===== config.mk =====
export PLATFORM = asap7
export DESIGN_NAME = temp_display
export DESIGN_NICKNAME = d
export VERILOG_FILES = /design/src/rtl/temp_display_pkg.sv /design/src/rtl/seg7_decode.sv /design/src/rtl/temp_display.sv
export SDC_FILE = /design/constraint.sdc
export NUM_CORES = 1
export LEC_CHECK = 0
export BUFFER_PORTS_ARGS = -buffer_cell BUFx2_ASAP7_75t_R
export CAP_MARGIN = 0
export CELL_PAD_IN_SITES_DETAIL_PLACEMENT = 1
export CELL_PAD_IN_SITES_GLOBAL_PLACEMENT = 1
export CORE_MARGIN = 1
export CORE_UTILIZATION = 38
export CORNER = BC
export DETAILED_ROUTE_END_ITERATION = 8
export HOLD_SLACK_MARGIN = 6.0
export PLACE_DENSITY_LB_ADDON = 0.08
export SKIP_LAST_GASP = 1
export SLEW_MARGIN = 15
export SYNTH_ARGS = -nofsm -noshare
export SYNTH_HDL_FRONTEND = slang
export SYNTH_SLANG_ARGS = --single-unit

===== constraint.sdc =====
# times in ps, capacitances in fF
create_clock -name clk -period 330 [get_ports clk]
set_clock_uncertainty 20 [all_clocks]
set_input_delay 16.5 -clock clk [delete_from_list [all_inputs] [get_ports clk]]
set_output_delay 16.5 -clock clk [all_outputs]
set_load 0.5 [all_outputs]

===== src/rtl/temp_display_pkg.sv =====
// Shared types and constants for the LM75 temperature display: FSM states,
// digit codes, active-low segment patterns and the double-dabble step.
package temp_display_pkg;

  typedef enum logic [1:0] {
    IDLE    = 2'd0,
    CONVERT = 2'd1,
    DONE    = 2'd2
  } state_e;

  localparam logic [3:0] CODE_0     = 4'h0;
  localparam logic [3:0] CODE_1     = 4'h1;
  localparam logic [3:0] CODE_2     = 4'h2;
  localparam logic [3:0] CODE_3     = 4'h3;
  localparam logic [3:0] CODE_4     = 4'h4;
  localparam logic [3:0] CODE_5     = 4'h5;
  localparam logic [3:0] CODE_6     = 4'h6;
  localparam logic [3:0] CODE_7     = 4'h7;
  localparam logic [3:0] CODE_8     = 4'h8;
  localparam logic [3:0] CODE_9     = 4'h9;
  localparam logic [3:0] CODE_BLANK = 4'hA;
  localparam logic [3:0] CODE_MINUS = 4'hB;

  // Segment order {g,f,e,d,c,b,a}, a lit segment is 0.
  localparam logic [6:0] SEG_0     = 7'h40;
  localparam logic [6:0] SEG_1     = 7'h79;
  localparam logic [6:0] SEG_2     = 7'h24;
  localparam logic [6:0] SEG_3     = 7'h30;
  localparam logic [6:0] SEG_4     = 7'h19;
  localparam logic [6:0] SEG_5     = 7'h12;
  localparam logic [6:0] SEG_6     = 7'h02;
  localparam logic [6:0] SEG_7     = 7'h78;
  localparam logic [6:0] SEG_8     = 7'h00;
  localparam logic [6:0] SEG_9     = 7'h10;
  localparam logic [6:0] SEG_BLANK = 7'h7F;
  localparam logic [6:0] SEG_MINUS = 7'h3F;

  // One double-dabble step on {bcd[11:0], bin[7:0]}: add-3 correction, then shift.
  function automatic logic [19:0] dd_step(input logic [19:0] v);
    logic [19:0] r;
    r = v;
    for (int i = 0; i < 3; i++) begin
      if (r[8+4*i +: 4] >= 4'd5) r[8+4*i +: 4] = r[8+4*i +: 4] + 4'd3;
    end
    return {r[18:0], 1'b0};
  endfunction

endpackage


===== src/rtl/seg7_decode.sv =====
// Digit code to active-low 7-segment pattern; unknown codes show blank.
module seg7_decode
  import temp_display_pkg::*;
(
  input  logic [3:0] code_i,
  output logic [6:0] seg_n_o
);

  always_comb begin
    seg_n_o = SEG_BLANK;
    case (code_i)
      CODE_0:     seg_n_o = SEG_0;
      CODE_1:     seg_n_o = SEG_1;
      CODE_2:     seg_n_o = SEG_2;
      CODE_3:     seg_n_o = SEG_3;
      CODE_4:     seg_n_o = SEG_4;
      CODE_5:     seg_n_o = SEG_5;
      CODE_6:     seg_n_o = SEG_6;
      CODE_7:     seg_n_o = SEG_7;
      CODE_8:     seg_n_o = SEG_8;
      CODE_9:     seg_n_o = SEG_9;
      CODE_MINUS: seg_n_o = SEG_MINUS;
      default:    seg_n_o = SEG_BLANK;
    endcase
  end

endmodule


===== src/rtl/temp_display.sv =====
// LM75 temperature word to multiplexed 4-digit 7-segment display (sXX.X).
// Define TEMP_DISPLAY_LZB_EN to blank leading zeros on the hundreds/tens digits.
module temp_display
  import temp_display_pkg::*;
#(
  parameter int CLK_HZ  = 50_000_000,
  parameter int SCAN_HZ = 1000
) (
  input  logic        clk,
  input  logic        rst_n,
  input  logic [15:0] data_in,
  output logic [6:0]  seg_n,
  output logic        dp_n,
  output logic [3:0]  an_n,
  output logic        busy,
  output logic        upd
);

  localparam int DWELL  = CLK_HZ / SCAN_HZ;
  localparam int SCAN_W = (DWELL > 1) ? $clog2(DWELL) : 1;

  state_e      state_q, state_d;
  logic [8:0]  last_raw_q;
  logic [3:0]  cnt_q;
  logic        upd_q;
  logic [19:0] dd_q;
  logic        sign_cv_q, half_cv_q;
  logic        sign_q, half_q;
  logic [3:0]  hun_q, ten_q, unit_q;
  logic [SCAN_W-1:0] scan_q;
  logic [1:0]  dig_q;

  logic [8:0]  raw_in, mag_in;
  logic        changed, load, commit, blank_w;
  logic [3:0]  hun_code, ten_code, code_mux;
  logic        dp_mux;
  logic        unused_lsb;

  assign raw_in     = data_in[15:7];
  assign unused_lsb = ^data_in[6:0];
  assign mag_in     = raw_in[8] ? (~raw_in + 9'd1) : raw_in;
  assign changed    = (raw_in != last_raw_q);
  assign load       = (state_q == IDLE) && changed;
  assign commit     = (state_q == DONE);

  always_comb begin
    state_d = state_q;
    case (state_q)
      IDLE:    if (changed) state_d = CONVERT;
      CONVERT: if (cnt_q == 4'd8) state_d = DONE;
      DONE:    state_d = IDLE;
      default: state_d = IDLE;
    endcase
  end

  // Control and committed display value
  always_ff @(posedge clk or negedge rst_n) begin
    if (!rst_n) begin
      state_q    <= IDLE;
      last_raw_q <= 9'h000;
      cnt_q      <= 4'd0;
      upd_q      <= 1'b0;
      sign_q     <= 1'b0;
      half_q     <= 1'b0;
      hun_q      <= 4'd0;
      ten_q      <= 4'd0;
      unit_q     <= 4'd0;
    end else begin
      state_q <= state_d;
      upd_q   <= commit;
      if (load) begin
        last_raw_q <= raw_in;
        cnt_q      <= 4'd0;
      end else if (state_q == CONVERT) begin
        cnt_q <= cnt_q + 4'd1;
      end
      if (commit) begin
        sign_q <= sign_cv_q;
        half_q <= half_cv_q;
        hun_q  <= dd_q[19:16];
        ten_q  <= dd_q[15:12];
        unit_q <= dd_q[11:8];
      end
    end
  end

  // Converter datapath: loaded on entry to CONVERT, eight shifts, then held
  always_ff @(posedge clk) begin
    if (load) begin
      dd_q      <= {12'd0, mag_in[8:1]};
      sign_cv_q <= raw_in[8];
      half_cv_q <= mag_in[0];
    end else if ((state_q == CONVERT) && (cnt_q < 4'd8)) begin
      dd_q <= dd_step(dd_q);
    end
  end

  // Digit scan
  always_ff @(posedge clk or negedge rst_n) begin
    if (!rst_n) begin
      scan_q <= '0;
      dig_q  <= 2'd0;
    end else if (scan_q == SCAN_W'(DWELL - 1)) begin
      scan_q <= '0;
      dig_q  <= dig_q + 2'd1;
    end else begin
      scan_q <= scan_q + 1'b1;
    end
  end

`ifdef TEMP_DISPLAY_LZB_EN
  assign hun_code = (hun_q == 4'd0) ? CODE_BLANK : hun_q;
  assign ten_code = ((hun_q == 4'd0) && (ten_q == 4'd0)) ? CODE_BLANK : ten_q;
`else
  assign hun_code = hun_q;
  assign ten_code = ten_q;
`endif

  // First clock of every dwell is fully dark to avoid ghosting across digits.
  assign blank_w = (scan_q == '0);

  always_comb begin
    code_mux = CODE_BLANK;
    dp_mux   = 1'b1;
    case (dig_q)
      2'd3: code_mux = sign_q ? CODE_MINUS : hun_code;
      2'd2: code_mux = ten_code;
      2'd1: begin
        code_mux = unit_q;
        dp_mux   = 1'b0;
      end
      default: code_mux = half_q ? CODE_5 : CODE_0;
    endcase
    if (blank_w) begin
      code_mux = CODE_BLANK;
      dp_mux   = 1'b1;
    end
  end

  seg7_decode u_dec (
    .code_i  (code_mux),
    .seg_n_o (seg_n)
  );

  assign dp_n = dp_mux;
  assign an_n = blank_w ? 4'hF : ~(4'b0001 << dig_q);
  assign busy = (state_q != IDLE);
  assign upd  = upd_q;

endmodule


# Yosys cells after proc, flatten, opt, wreduce, memory -nomap -nowiden
# Memories as Yosys holds them, arrays and structs flattened.
# Cells that the tools add are included.
op_classes:
  shifts: 1
  div_mod_pow: 0
  reduce_logical: 8
  bitwise: 2
  order_cmp: 4
  multipliers: 0
  n_eq_ne: 10
  n_mux: 19
  n_addsub: 7
ops:
  columns: ["operator", "count"]
  rows:
  - ["4-bit 2-to-1 mux", 7]
  - ["16-bit by 1-bit adder with 16-bit output (second input constant)", 1]
  - ["16-bit equality test (second input constant)", 1]
  - ["16-bit logical NOT", 1]
  - ["16-bit 2-to-1 mux", 1]
  - ["8-bit 2-to-1 mux", 2]
  - ["4-bit by 3-bit >= comparator with 1-bit output (second input constant)", 3]
  - ["4-bit one-hot mux with 3 select lines", 1]
  - ["9-bit by 1-bit adder with 9-bit output (second input constant)", 1]
  - ["9-bit 2-to-1 mux", 1]
  - ["9-bit inequality test", 1]
  - ["9-bit NOT", 1]
  - ["4-bit by 2-bit adder with 4-bit output (second input constant)", 2]
  - ["2-bit equality test (second input constant)", 3]
  - ["3-bit 2-to-1 mux", 2]
  - ["2-bit nonzero test", 3]
  - ["4-bit by 1-bit adder with 4-bit output (second input constant)", 1]
  - ["2-bit by 1-bit equality test with 1-bit output (second input constant)", 2]
  - ["4-bit equality test (second input constant)", 1]
  - ["4-bit less-than comparator (second input constant)", 1]
  - ["2-bit 2-to-1 mux", 2]
  - ["2-bit inequality test (second input constant)", 2]
  - ["4-bit NOT", 1]
  - ["2-bit one-hot mux with 2 select lines", 1]
  - ["other kinds (7)", 9]
word_totals:
  latchBits: 0
  in_bits: 18
  memories: 1
  out_inout_bits: 14
  rom_bits: 112
  register_bits: 70
  mem_bits_rw: 0
mem_list:
  columns: ["name", "words", "word_bits", "rd", "rd_clocked_by_memory_dff", "wr", "line", "text"]
  rows:
  - ["(no name shown)", 16, 7, 1, 0, 0, "seg7_decode.sv:11", "case (code_i)"]

# Longest topological paths before layout
# Gate-level depths: netlist (run 1).
depth:
  depth_word: 4
  depth_mapped: 8
  mapped_depth_nobuf: 5

# Hierarchy
# A second synthesis (run 1) with hierarchy kept.
unflattened:
  cells_unflattened: 420
  area_unflattened_um2: 60.536
modules_own_cells:
  columns: ["mod", "instances", "area_each_um2", "cells_each"]
  rows:
  - ["temp_display", 1, 57.795, 392]
  - ["seg7_decode", 1, 2.741, 28]

# Worst setup path before layout (run 1)
# No wires, ideal clock.
synth_path:
  kind: "register to register"
  startpoint: "register scan_q[0]"
  endpoint: "register scan_q[14]"
  stages_incl_launch_ff: 6
  synth_period_minus_slack_ps: 256.0
  setup_ps: 14.7
  n_path_buf: 0
  arrival_time_ps: 221.3
  setup_slack_ps: 74.0
  t_required_ps: 295.3
  path_cell_list: "DFFASRHQNx1 -> OR5x1 -> OR5x1 -> OR4x1 -> XOR2x2 -> AND2x2"
synth_between:
  elab_chain_len: 2
  word_cells_on_any_way: 3
  classes_between: "1 x add/sub; 1 x eq/ne; 1 x mux"
synth_rtl:
  columns: ["item", "line", "text"]
  rows:
  - ["start: declaration", "temp_display.sv:30", "logic [SCAN_W-1:0] scan_q;"]
  - ["start signal: assignment", "temp_display.sv:107", "scan_q <= scan_q + 1'b1;"]
  - ["16-bit by 1-bit adder with 16-bit output / 16-bit equality test (equally long branches)", "temp_display.sv:107, temp_display.sv:103", null]
  - ["16-bit 2-to-1 mux (*)", "temp_display.sv:103", "end else if (scan_q == SCAN_W'(DWELL - 1)) begin"]
# Every way passes the cells marked *; elsewhere a longest branch is shown, timed or not.
# A chain may end at the register's enable or synchronous reset.

# Worst setup path after layout (run 1)
layout_path:
  startpoint: "register dig_q[1]"
  endpoint: "output seg_n[3]"
layout_between:
  elab_chain_len: 4
  word_cells_on_any_way: 6
  classes_between: "3 x eq/ne; 2 x mux; 1 x memory"
layout_rtl:
  columns: ["item", "line", "text"]
  rows:
  - ["start: declaration", "temp_display.sv:31", "logic [1:0] dig_q;"]
  - ["start signal: assignment", "temp_display.sv:105", "dig_q <= dig_q + 2'd1;"]
  - ["2-bit by 1-bit equality test with 1-bit output / 2-bit equality test (equally long branches)", "temp_display.sv:125", "case (dig_q)"]
  - ["4-bit one-hot mux with 3 select lines (*)", "temp_display.sv:125", null]
  - ["4-bit 2-to-1 mux (*)", "temp_display.sv:134", "if (blank_w) begin"]
  - ["memory read 16 x 7 bit (*)", null, null]
  - ["end: declaration", "temp_display.sv:12", "output logic [6:0] seg_n,"]
# Marked as above.

==> flow_metrics.env, run 1 <==
export IMPL_clockRootBuffer="BUFx4"
export IMPL_critical_path_arrival_ps=266
export IMPL_ios=32
export IMPL_drc_errors=0
export IMPL_powerDensity_nw_per_um2=22640
export IMPL_grt_overflow_total=0
export IMPL_rr_startpoint="scan_q[0]$_DFF_PN0_"
export IMPL_slowest_delay_ps=66
export IMPL_initial_core_util_pct=39.04
export IMPL_min_path_type="primary input to flip-flop"
export IMPL_holdCritStartpoint="data_in[7]"
export IMPL_routed_wl_um=1124
export IMPL_n_fill_cell=955
export IMPL_min_period_over_period_pct=91.77
export IMPL_netlist_instances=395
export IMPL_maxCapViolCount=0
export IMPL_clkLatencyLatePin_ps=48
export IMPL_p_leak_nw=35.35
export IMPL_slew_headroom_pct=46.03
export IMPL_drtAntennaViolNets=0
export IMPL_tritoncts="built"
export IMPL_path_clk_slew_ps=18
export IMPL_nets=518
export IMPL_grt_pass1_wl_um=1870
export IMPL_num_vias=3935
export IMPL_max_freq_ghz=3.302
export IMPL_gp_congestion=0.5297
export IMPL_antennaDiodeCount=0
export IMPL_finalHoldViolCount=0
export IMPL_layout_drive_gt1_share_pct=34.06
export IMPL_rsz0062_at_grt="false"
export IMPL_synthesis_area_sq_um=58.92
export IMPL_vdd_drop_max_mv=4.201
export IMPL_firstDrtPassIters=3
export IMPL_cp_startpoint="dig_q[1]$_DFFE_PN0P_"
export IMPL_syn_avg_cell_area_sq_um=0.1492
export IMPL_design_area_sq_um=68.98
export IMPL_crit_chain="INVx1 > OA21x2 > AO22x1 > AND5x1 > AO211x2 > BUFx2"
export IMPL_required_ps=294
export IMPL_grt_pass1_vias=3874
export IMPL_hold_depth=5
export IMPL_post_drt_wl_per_cell_um=1.889
export IMPL_rr_worst_depth=5
export IMPL_track_usage_pct=6.883
export IMPL_yosysSeqAreaShare_pct=41.77
export IMPL_yosysUniqueCellTypes=32
export IMPL_critPathCaptureType="primary output"
export IMPL_setup_viol=0
export IMPL_die_w_um=14.45
export IMPL_row_count=45
export IMPL_grt_max_degree=49
export IMPL_cp_start_kind="flip-flop"
export IMPL_area_delta_synth_final_pct=17.07
export IMPL_drt_iter0_markers=125
export IMPL_fin_hold_ws_ps=8.212
export IMPL_tightest_slew_ps=172.7
export IMPL_vias_per_cell=6.613
export IMPL_fin_crit_ps=302.8
export IMPL_die_h_um=14.45
export IMPL_path_depth=6
export IMPL_ys_ff_latch=70
export IMPL_drv_slew=0
export IMPL_critical_path_top_delay_family="compound AO/OA/AOI/OAI gates"
export IMPL_ys_warn_count=1
export IMPL_fin_tns_setup_ps=0
export IMPL_clockBufferDepth=2
export IMPL_crit_buf_inv=2
export IMPL_numPortBuffers=24
export IMPL_cts_made_buffers=9
export IMPL_dpl_cell_area_sq_um=64.53
export IMPL_cts_sinks=70
export IMPL_cp_max_fo=9
export IMPL_cp_slowest_cell="DFFASRHQNx1"
export IMPL_core_area_sq_um=150.9
export IMPL_outcome="completed"
export IMPL_dieArea_sq_um=208.8
export IMPL_htree_levels=3
export IMPL_hpwl_um=783.2
export IMPL_post_cts_resized=0
export IMPL_path_class="flip-flop to primary output"
## per-stage QoR
step                util, %  power [mW]  instances  setup slack (ps)
global placement      42.76       1.291        543             65.32
finish                45.71       1.562        595             27.17
global route          45.71       1.626        595             16.71
CTS                   45.71       1.573        595             25.32
detailed placement    42.76       1.301        543             62.61
floorplan                 -       1.211        442             74.04
## where the power goes
group | switching, mW | internal, mW
combinational | 0.328 | 0.388
sequential | 0.130 | 0.473
clock | 0.123 | 0.120
## cell usage in the layout (no fill, tap or decap), types with 21 or more instances in the layout
cell         instances
NAND2x1             31
DFFHQNx1            22
BUFx2               60
OR3x1               21
AOI21x1             29
AO21x1              33
AND2x2              24
TIEHIx1             48
AND3x1              24
DFFASRHQNx1         48
## kinds of logic after synthesis
kind of cell              synth area share, %
other                                 0.07424
and+or+nand+nor                         20.04
AOI/OAI and AO/OA                       26.45
xor gates and xnor gates                7.894
DFF                                     41.77
buffers and inverters                   3.761
## sequential cells by signal (all words and copies together), names as in the netlist, 2 cells and up
signal / flops
scan_q: 16
last_raw_q: 9
state_q: 2
cnt_q: 4
dig_q: 2
ten_code: 4
dd_q: 20
unit_q: 4
hun_code: 4
## metal layers
metal / up-vias / routed length [um] / global-route usage (%)
M7: - / 0 / 0
M6: 0 / 0 / 0
M5: 0 / 14 / 1.572
M4: 16 / 50 / 1.980
M3: 109 / 567 / 14.31
M2: 2243 / 492 / 15.58
M1: 1567 / - / -
## worst paths after layout
kind                                              to  slack, ps
min reg2reg                  ten_code[0]$_DFFE_PN0P_         19
min in group asynchronous    hun_code[1]$_DFFE_PN0P_         11
max reg2reg                     scan_q[14]$_DFF_PN0_         61
max in group asynchronous        scan_q[0]$_DFF_PN0_        241
max                                         seg_n[3]         27
min                        last_raw_q[0]$_DFFE_PN0P_          8
## layout make-up
cell class	instances	area, sq um	area share (%)
Multi-Input combinational cell	288	32.05	46.46
Sequential cell	70	24.61	35.68
Timing Repair Buffer	69	5.161	7.483
Tap cell	90	2.624	3.805
Tie cell	48	2.100	3.044
Clock buffer	12	1.502	2.177
Inverter	14	0.6124	0.8878
Clock inverter	4	0.3208	0.4650
## synthesized netlist by cell type (all sizes together)
master	instances	share of area [%]
OAI22	2	0.49
OA31	1	0.37
AOI221	1	0.35
AND5	1	0.20
OA21	19	3.3
AOI21	29	5.7
AO211	3	1.2
OAI21	8	1.6
DFFASRHQN	48	31
AND2	24	3.6
TIEHI	1	0.074
AND4	7	1.2
AOI211	18	5.3
NAND2	31	4.6
XNOR2	13	3.5
DFFHQN	22	11
OR2	2	0.30
OA211	8	1.6
XOR2	16	4.4
NAND3	2	0.54
AO22	2	0.45
OR3	21	3.1
AOI22	2	0.49
AO221	2	0.49
AND3	24	3.6
OR5	3	0.59
AO21	34	5.1
BUF	22	2.7
NOR2	10	1.5
INV	14	1.0
OR4	5	0.87
## worst min-delay path: stages
cell,delay (ps)
BUFx2,11
BUFx2,12
BUFx2,17
BUFx2,17
OA21x2,16
## what timing repair did
| item | in CTS | in global routing |
|---|---|---|
| endpoints found under the hold margin | 67 | 0 |
| setup buffers | 0 | 0 |
| hold buffers | 36 | 0 |
No activity file was read; power rests on OpenSTA's default activity.
==> run 2: changes to the inputs <==
--- a/constraint.sdc
+++ b/constraint.sdc
@@ -4,3 +4,3 @@
 set_input_delay 16.5 -clock clk [delete_from_list [all_inputs] [get_ports clk]]
 set_output_delay 16.5 -clock clk [all_outputs]
-set_load 0.5 [all_outputs]
+set_load 1 [all_outputs]
==> run 2 against run 1 <==
Global-route usage rose by 0.083 points. Cell count is 0.17% lower. Design area unchanged. Sequential power about the same. Combinational power increased by 0.6%. Routed wire length increased by 1.8%. Critical endpoint unchanged. Via count up 0.89%. Die area stayed put. Critical path type unchanged. Sequential cell count unchanged. Critical path depth unchanged. Maximum frequency down 0.22%.
==> flow_metrics.env, run 2 (synthesized netlist as in run 1, its figures left out) <==
export IMPL_clockRootBuffer="BUFx4"
export IMPL_slew_headroom_pct=44.04
export IMPL_cp_max_fo=9
export IMPL_grt_pass1_vias=3821
export IMPL_cts_made_buffers=9
export IMPL_num_vias=3970
export IMPL_dieArea_sq_um=208.8
export IMPL_grt_max_degree=49
export IMPL_maxCapViolCount=0
export IMPL_wl_m2_um=505
export IMPL_fin_tns_setup_ps=0
export IMPL_required_ps=294
export IMPL_drc_errors=0
export IMPL_finalHoldViolCount=0
export IMPL_max_freq_ghz=3.295
export IMPL_die_h_um=14.45
export IMPL_core_area_sq_um=150.9
export IMPL_initial_core_util_pct=39.04
export IMPL_routed_wl_um=1144
export IMPL_powerDensity_nw_per_um2=22770
export IMPL_wl_m3_um=564
export IMPL_path_class="flip-flop to primary output"
export IMPL_setup_viol=0
export IMPL_clockBufferDepth=2
export IMPL_rsz0062_at_grt="false"
export IMPL_post_cts_resized=0
export IMPL_track_usage_pct=6.966
export IMPL_min_path_type="primary input to flip-flop"
export IMPL_grt_pass1_wl_um=1881
export IMPL_drtAntennaViolNets=0
export IMPL_vdd_drop_max_mv=5.933
export IMPL_path_clk_slew_ps=18
export IMPL_fin_crit_ps=303.5
export IMPL_ctsHoldBuffers=35
export IMPL_ios=32
export IMPL_cts_setup_buffers=0
export IMPL_grt_overflow_total=0
export IMPL_row_count=45
export IMPL_critical_path_arrival_ps=267
export IMPL_nets=517
export IMPL_die_w_um=14.45
export IMPL_clkLatencyLatePin_ps=47
export IMPL_final_common_cell="BUFx2"
export IMPL_cts_sinks=70
export IMPL_hpwl_um=791.3
export IMPL_htree_levels=3
export IMPL_critPathCaptureType="primary output"
export IMPL_area_delta_synth_final_pct=17.07
export IMPL_drt_iter0_markers=47
export IMPL_wl_m4_um=55
export IMPL_vias_per_cell=6.684
export IMPL_tritoncts="built"
export IMPL_p_leak_nw=35.35
export IMPL_post_drt_wl_per_cell_um=1.926
export IMPL_gp_congestion=0.5344
export IMPL_antennaDiodeCount=0
export IMPL_numPortBuffers=24
export IMPL_drv_slew=0
export IMPL_reg_top3="dd_q: 20 flops, scan_q: 16 flops, last_raw_q: 9 flops"
export IMPL_largest_register="dd_q"
export IMPL_cp_start_kind="flip-flop"
export IMPL_outcome="completed"
export IMPL_min_period_over_period_pct=91.97
export IMPL_fin_hold_ws_ps=9.456
export IMPL_layout_drive_gt1_share_pct=33.93
export IMPL_final_cell_mix="BUFx2, DFFASRHQNx1, TIEHIx1"
export IMPL_largest_reg_flops=20
export IMPL_tightest_slew_ps=179.1
export IMPL_firstDrtPassIters=3
==> run 2: cell count changes in the layout (fill, tap and decap cells not counted) <==
cell / before / now
BUFx12: 2 / 1
BUFx8: 0 / 3
BUFx4f: 1 / 0
INVx4: 2 / 0
==> run 2: cell type report <==
type                    instances  area [sq um]
tie cells                      48         2.100
clock buffers                  14         1.750
multi-input cells             288         32.05
repair buffers                 68         5.088
fillers                       953         81.93
inverters                      14        0.6124
flip-flops and latches         70         24.61
well taps                      90         2.624
clock inverters                 2        0.1458
==> run 2: final timing paths <==
path | depth (start not counted) | startpoint | endpoint | slack (ps)
worst max-delay path | 6 | dig_q[1]$_DFFE_PN0P_ | seg_n[3] | 26
worst min register to register | 1 | half_cv_q$_DFFE_PP_ | half_cv_q$_DFFE_PP_ | 19
min in group asynchronous | 4 | rst_n | hun_code[0]$_DFFE_PN0P_ | 10
worst max register to register | 5 | scan_q[0]$_DFF_PN0_ | scan_q[14]$_DFF_PN0_ | 61
max in group asynchronous | 4 | rst_n | scan_q[2]$_DFF_PN0_ | 238
worst min-delay path | 6 | data_in[13] | last_raw_q[6]$_DFFE_PN0P_ | 9
==> run 2: metrics by stage <==
stage	power (mW)	instance area, sq um	setup WS [ps]	util (%)	std cells
2_1_floorplan	1.215	60.97	74.04	-	442
6_report	1.570	68.98	26.50	45.71	594
3_3_place_gp	1.294	64.53	65.26	42.76	543
5_1_grt	1.634	68.98	12.67	45.71	594
4_1_cts	1.581	68.98	23.13	45.71	594
3_5_place_dp	1.306	64.53	63.22	42.76	543
==> run 2: report_power, final <==
part	internal, mW	total, mW	switching (mW)
registers	0.474	0.603	0.130
clock network	0.133	0.247	0.115
logic	0.386	0.720	0.333
total	0.993	1.57	0.578
==> run 2: critical path, cell delays in order (launching register included) <==
cell	delay (ps)
DFFASRHQNx1	66
INVx1	31
OA21x2	23
AO22x1	30
AND5x1	36
AO211x2	18
BUFx2	13
==> run 2: metal layers <==
layer	part of all wire [%]	GRT usage, %
M2	44	16.28
M3	49	13.93
M4	4.8	1.697
M5	1.7	2.043
M6	0	0
M7	0	0
==> run 3: changes to the inputs <==
SYNTH_HIERARCHICAL = 1   (was not set)
SYNTH_MINIMUM_KEEP_SIZE = 0   (was not set)
==> run 3 against run 2 <==
Sequential share of layout area is 0.53 points lower. Worst setup slack worse by 15 ps. Hold slack worse by 4.3 ps. Cell count increased by 3.9%. Largest cell class unchanged.
==> flow_metrics.env, run 3 <==
export IMPL_p_int_mw=0.9778
export IMPL_largest_reg_flops=20
export IMPL_htree_levels=3
export IMPL_ios=32
export IMPL_num_vias=4175
export IMPL_required_ps=294
export IMPL_p_leak_nw=38.29
export IMPL_fin_ws_ps=11.57
export IMPL_layout_drive_gt1_share_pct=36.38
export IMPL_grt_pass1_wl_um=1968
export IMPL_crit_chain="AND4x1 > AND3x1 > AND5x2 > AOI211x1 > AND2x2 > OA21x2 > OR3x2 > BUFx2"
export IMPL_grt_pass1_vias=4055
export IMPL_rsz0062_at_grt="false"
export IMPL_cts_sinks=70
export IMPL_min_period_over_period_pct=96.49
export IMPL_finalHoldViolCount=0
export IMPL_synth_area_leaders="DFFASRHQNx1, DFFHQNx1, AO21x1, NAND2x1, OA21x2"
export IMPL_min_path_type="primary input to async pin"
export IMPL_comb_power_share_pct=47.2
export IMPL_nets=538
export IMPL_hpwl_um=835.1
export IMPL_async_flop_share_pct=68.57
export IMPL_design_area_sq_um=70.03
export IMPL_cts_made_buffers=9
export IMPL_max_freq_ghz=3.140
export IMPL_syn_avg_cell_area_sq_um=0.1441
export IMPL_switching_share_pct=37.09
export IMPL_pre_cts_ws_ps=34.77
export IMPL_numPortBuffers=24
export IMPL_power_frac_clock_pct=15.5
export IMPL_tritoncts="built"
export IMPL_dieArea_sq_um=213.8
export IMPL_yosysSeqAreaShare_pct=40.66
export IMPL_routed_wl_um=1195
export IMPL_final_cell_mix="BUFx2, DFFASRHQNx1, TIEHIx1"
export IMPL_seqPwrFrac_pct=37.3
export IMPL_rrSetupSlack_ps=74
export IMPL_slew_headroom_pct=42.59
export IMPL_clockRootBuffer="BUFx4"
export IMPL_path_class="flip-flop to primary output"
export IMPL_outcome="completed"
export IMPL_synthTopCellsByCount="DFFASRHQNx1, INVx1, AO21x1"
export IMPL_die_w_um=14.62
export IMPL_synthesis_area_sq_um=60.54
export IMPL_track_usage_pct=7.197
export IMPL_slowest_delay_ps=51
export IMPL_dpl_cell_area_sq_um=65.30
export IMPL_netlist_instances=420
export IMPL_gp_congestion=0.5511
export IMPL_post_drt_wl_per_cell_um=1.937
export IMPL_firstDrtPassIters=4
export IMPL_fin_tns_setup_ps=0
export IMPL_antennaDiodeCount=0
export IMPL_ys_ff_latch=70
export IMPL_vdd_drop_max_mv=4.289
export IMPL_initial_core_util_pct=38.74
export IMPL_grt_overflow_total=0
export IMPL_n_fill_cell=1010
export IMPL_ys_warn_count=33
export IMPL_vias_per_cell=6.767
export IMPL_synth_most_common_cell="DFFASRHQNx1"
export IMPL_cp_slowest_cell="DFFASRHQNx1"
export IMPL_cp_max_fo=6
export IMPL_drc_errors=0
export IMPL_clockBufferDepth=2
export IMPL_core_area_sq_um=156.3
export IMPL_clkLatencyLatePin_ps=48
export IMPL_tightest_slew_ps=183.7
export IMPL_synth_top_area_cell="DFFASRHQNx1"
export IMPL_row_count=46
export IMPL_crit_buf_inv=1
export IMPL_setup_viol=0
export IMPL_maxCapViolCount=0
export IMPL_path_clk_slew_ps=18
export IMPL_drtAntennaViolNets=0
export IMPL_fin_crit_ps=318.4
export IMPL_critPathCaptureType="primary output"
export IMPL_synth_top_flop_cell="DFFASRHQNx1"
export IMPL_largest_register="dd_q"
export IMPL_powerDensity_nw_per_um2=22200
export IMPL_critical_path_top_delay_family="simple AND/OR/NAND/NOR gates"
export IMPL_drt_iter0_markers=120
export IMPL_reg_top3="dd_q: 20 flops, scan_q: 16 flops, last_raw_q: 9 flops"
export IMPL_final_common_cell="BUFx2"
export IMPL_drv_slew=0
export IMPL_yosysUniqueCellTypes=44
export IMPL_grt_max_degree=49
export IMPL_p_switching_mw=0.5766
export IMPL_yosys_area_top_type_share_pct=30.06
export IMPL_cp_start_kind="flip-flop"
export IMPL_die_h_um=14.62
export IMPL_critical_path_arrival_ps=282
export IMPL_area_delta_synth_final_pct=15.68
## run 3: cell type report
class	count	area (sq um)	share of cell area, %
multi-input combinational	285	31.76	45.35
tap	92	2.683	3.831
inverter	34	1.502	2.144
clock inverter	2	0.1604	0.2290
sequential	70	24.61	35.14
tie	48	2.100	2.998
timing repair buffer	72	5.570	7.953
clock buffer	14	1.648	2.353
## run 3: per-stage QoR
stage | util [%] | hold WS, ps | cells | power (mW)
floorplan | - | -20.40 | 467 | 1.226
global placement | 41.79 | 18.94 | 563 | 1.286
detailed placement | 41.79 | 19.11 | 563 | 1.294
CTS | 44.58 | 7.379 | 613 | 1.564
global route | 44.81 | 6.424 | 617 | 1.617
finish | 44.81 | 5.173 | 617 | 1.554
## run 3: worst register-to-register path, stage by stage, from the launching register on
cell,delay [ps]
DFFASRHQNx1,46
XNOR2x2,29
OR5x1,55
OAI21x1,45
BUFx6f,27
AO22x1,20
## run 3: worst paths after layout
check                                     startpoint                         to  cells past startpoint
min reg2reg                  ten_code[2]$_DFFE_PN0P_    ten_code[2]$_DFFE_PN0P_                      1
min in group clk                          data_in[8]  last_raw_q[1]$_DFFE_PN0P_                      5
max                             scan_q[14]$_DFF_PN0_                   seg_n[3]                      8
max reg2reg                last_raw_q[6]$_DFFE_PN0P_       cnt_q[3]$_DFFE_PN0P_                      5
max in group asynchronous                      rst_n  last_raw_q[3]$_DFFE_PN0P_                      4
min                                            rst_n    hun_code[3]$_DFFE_PN0P_                      4
## run 3: repair_timing
item | in CTS | in global routing
setup endpoints to repair | 5 | 5
gates resized for setup | 1 | 1
hold buffers | 30 | 0
pin swaps | 4 | 3
setup buffers | 4 | 4
hold endpoints to repair | 67 | 0
## run 3: logic make-up after synthesis
| logic type | after synthesis | synth area share, % |
|---|---|---|
| simple gates | 134 | 21.56 |
| compound gates | 124 | 23.60 |
| flops | 70 | 40.66 |
| other cells | 1 | 0.07225 |
| buf+inv | 64 | 6.864 |
| xor+xnor | 27 | 7.250 |
## run 3: layer usage
metal	GRT usage (%)	up-vias	part of all wire, %	wire (um)
M7	0	-	0	0
M2	16.06	2405	43	509
M4	1.880	25	3.9	47
M1	-	1633	-	-
M6	0	0	0	0
M3	14.94	112	51	614
M5	2.075	0	2.0	24
## run 3: power by group through the flow
stage	logic, mW	registers (mW)	clock network, mW
floorplan	0.666	0.560	0
global placement	0.697	0.588	0
detailed placement	0.704	0.590	0
CTS	0.739	0.581	0.244
global route	0.774	0.589	0.255
finish	0.734	0.580	0.240
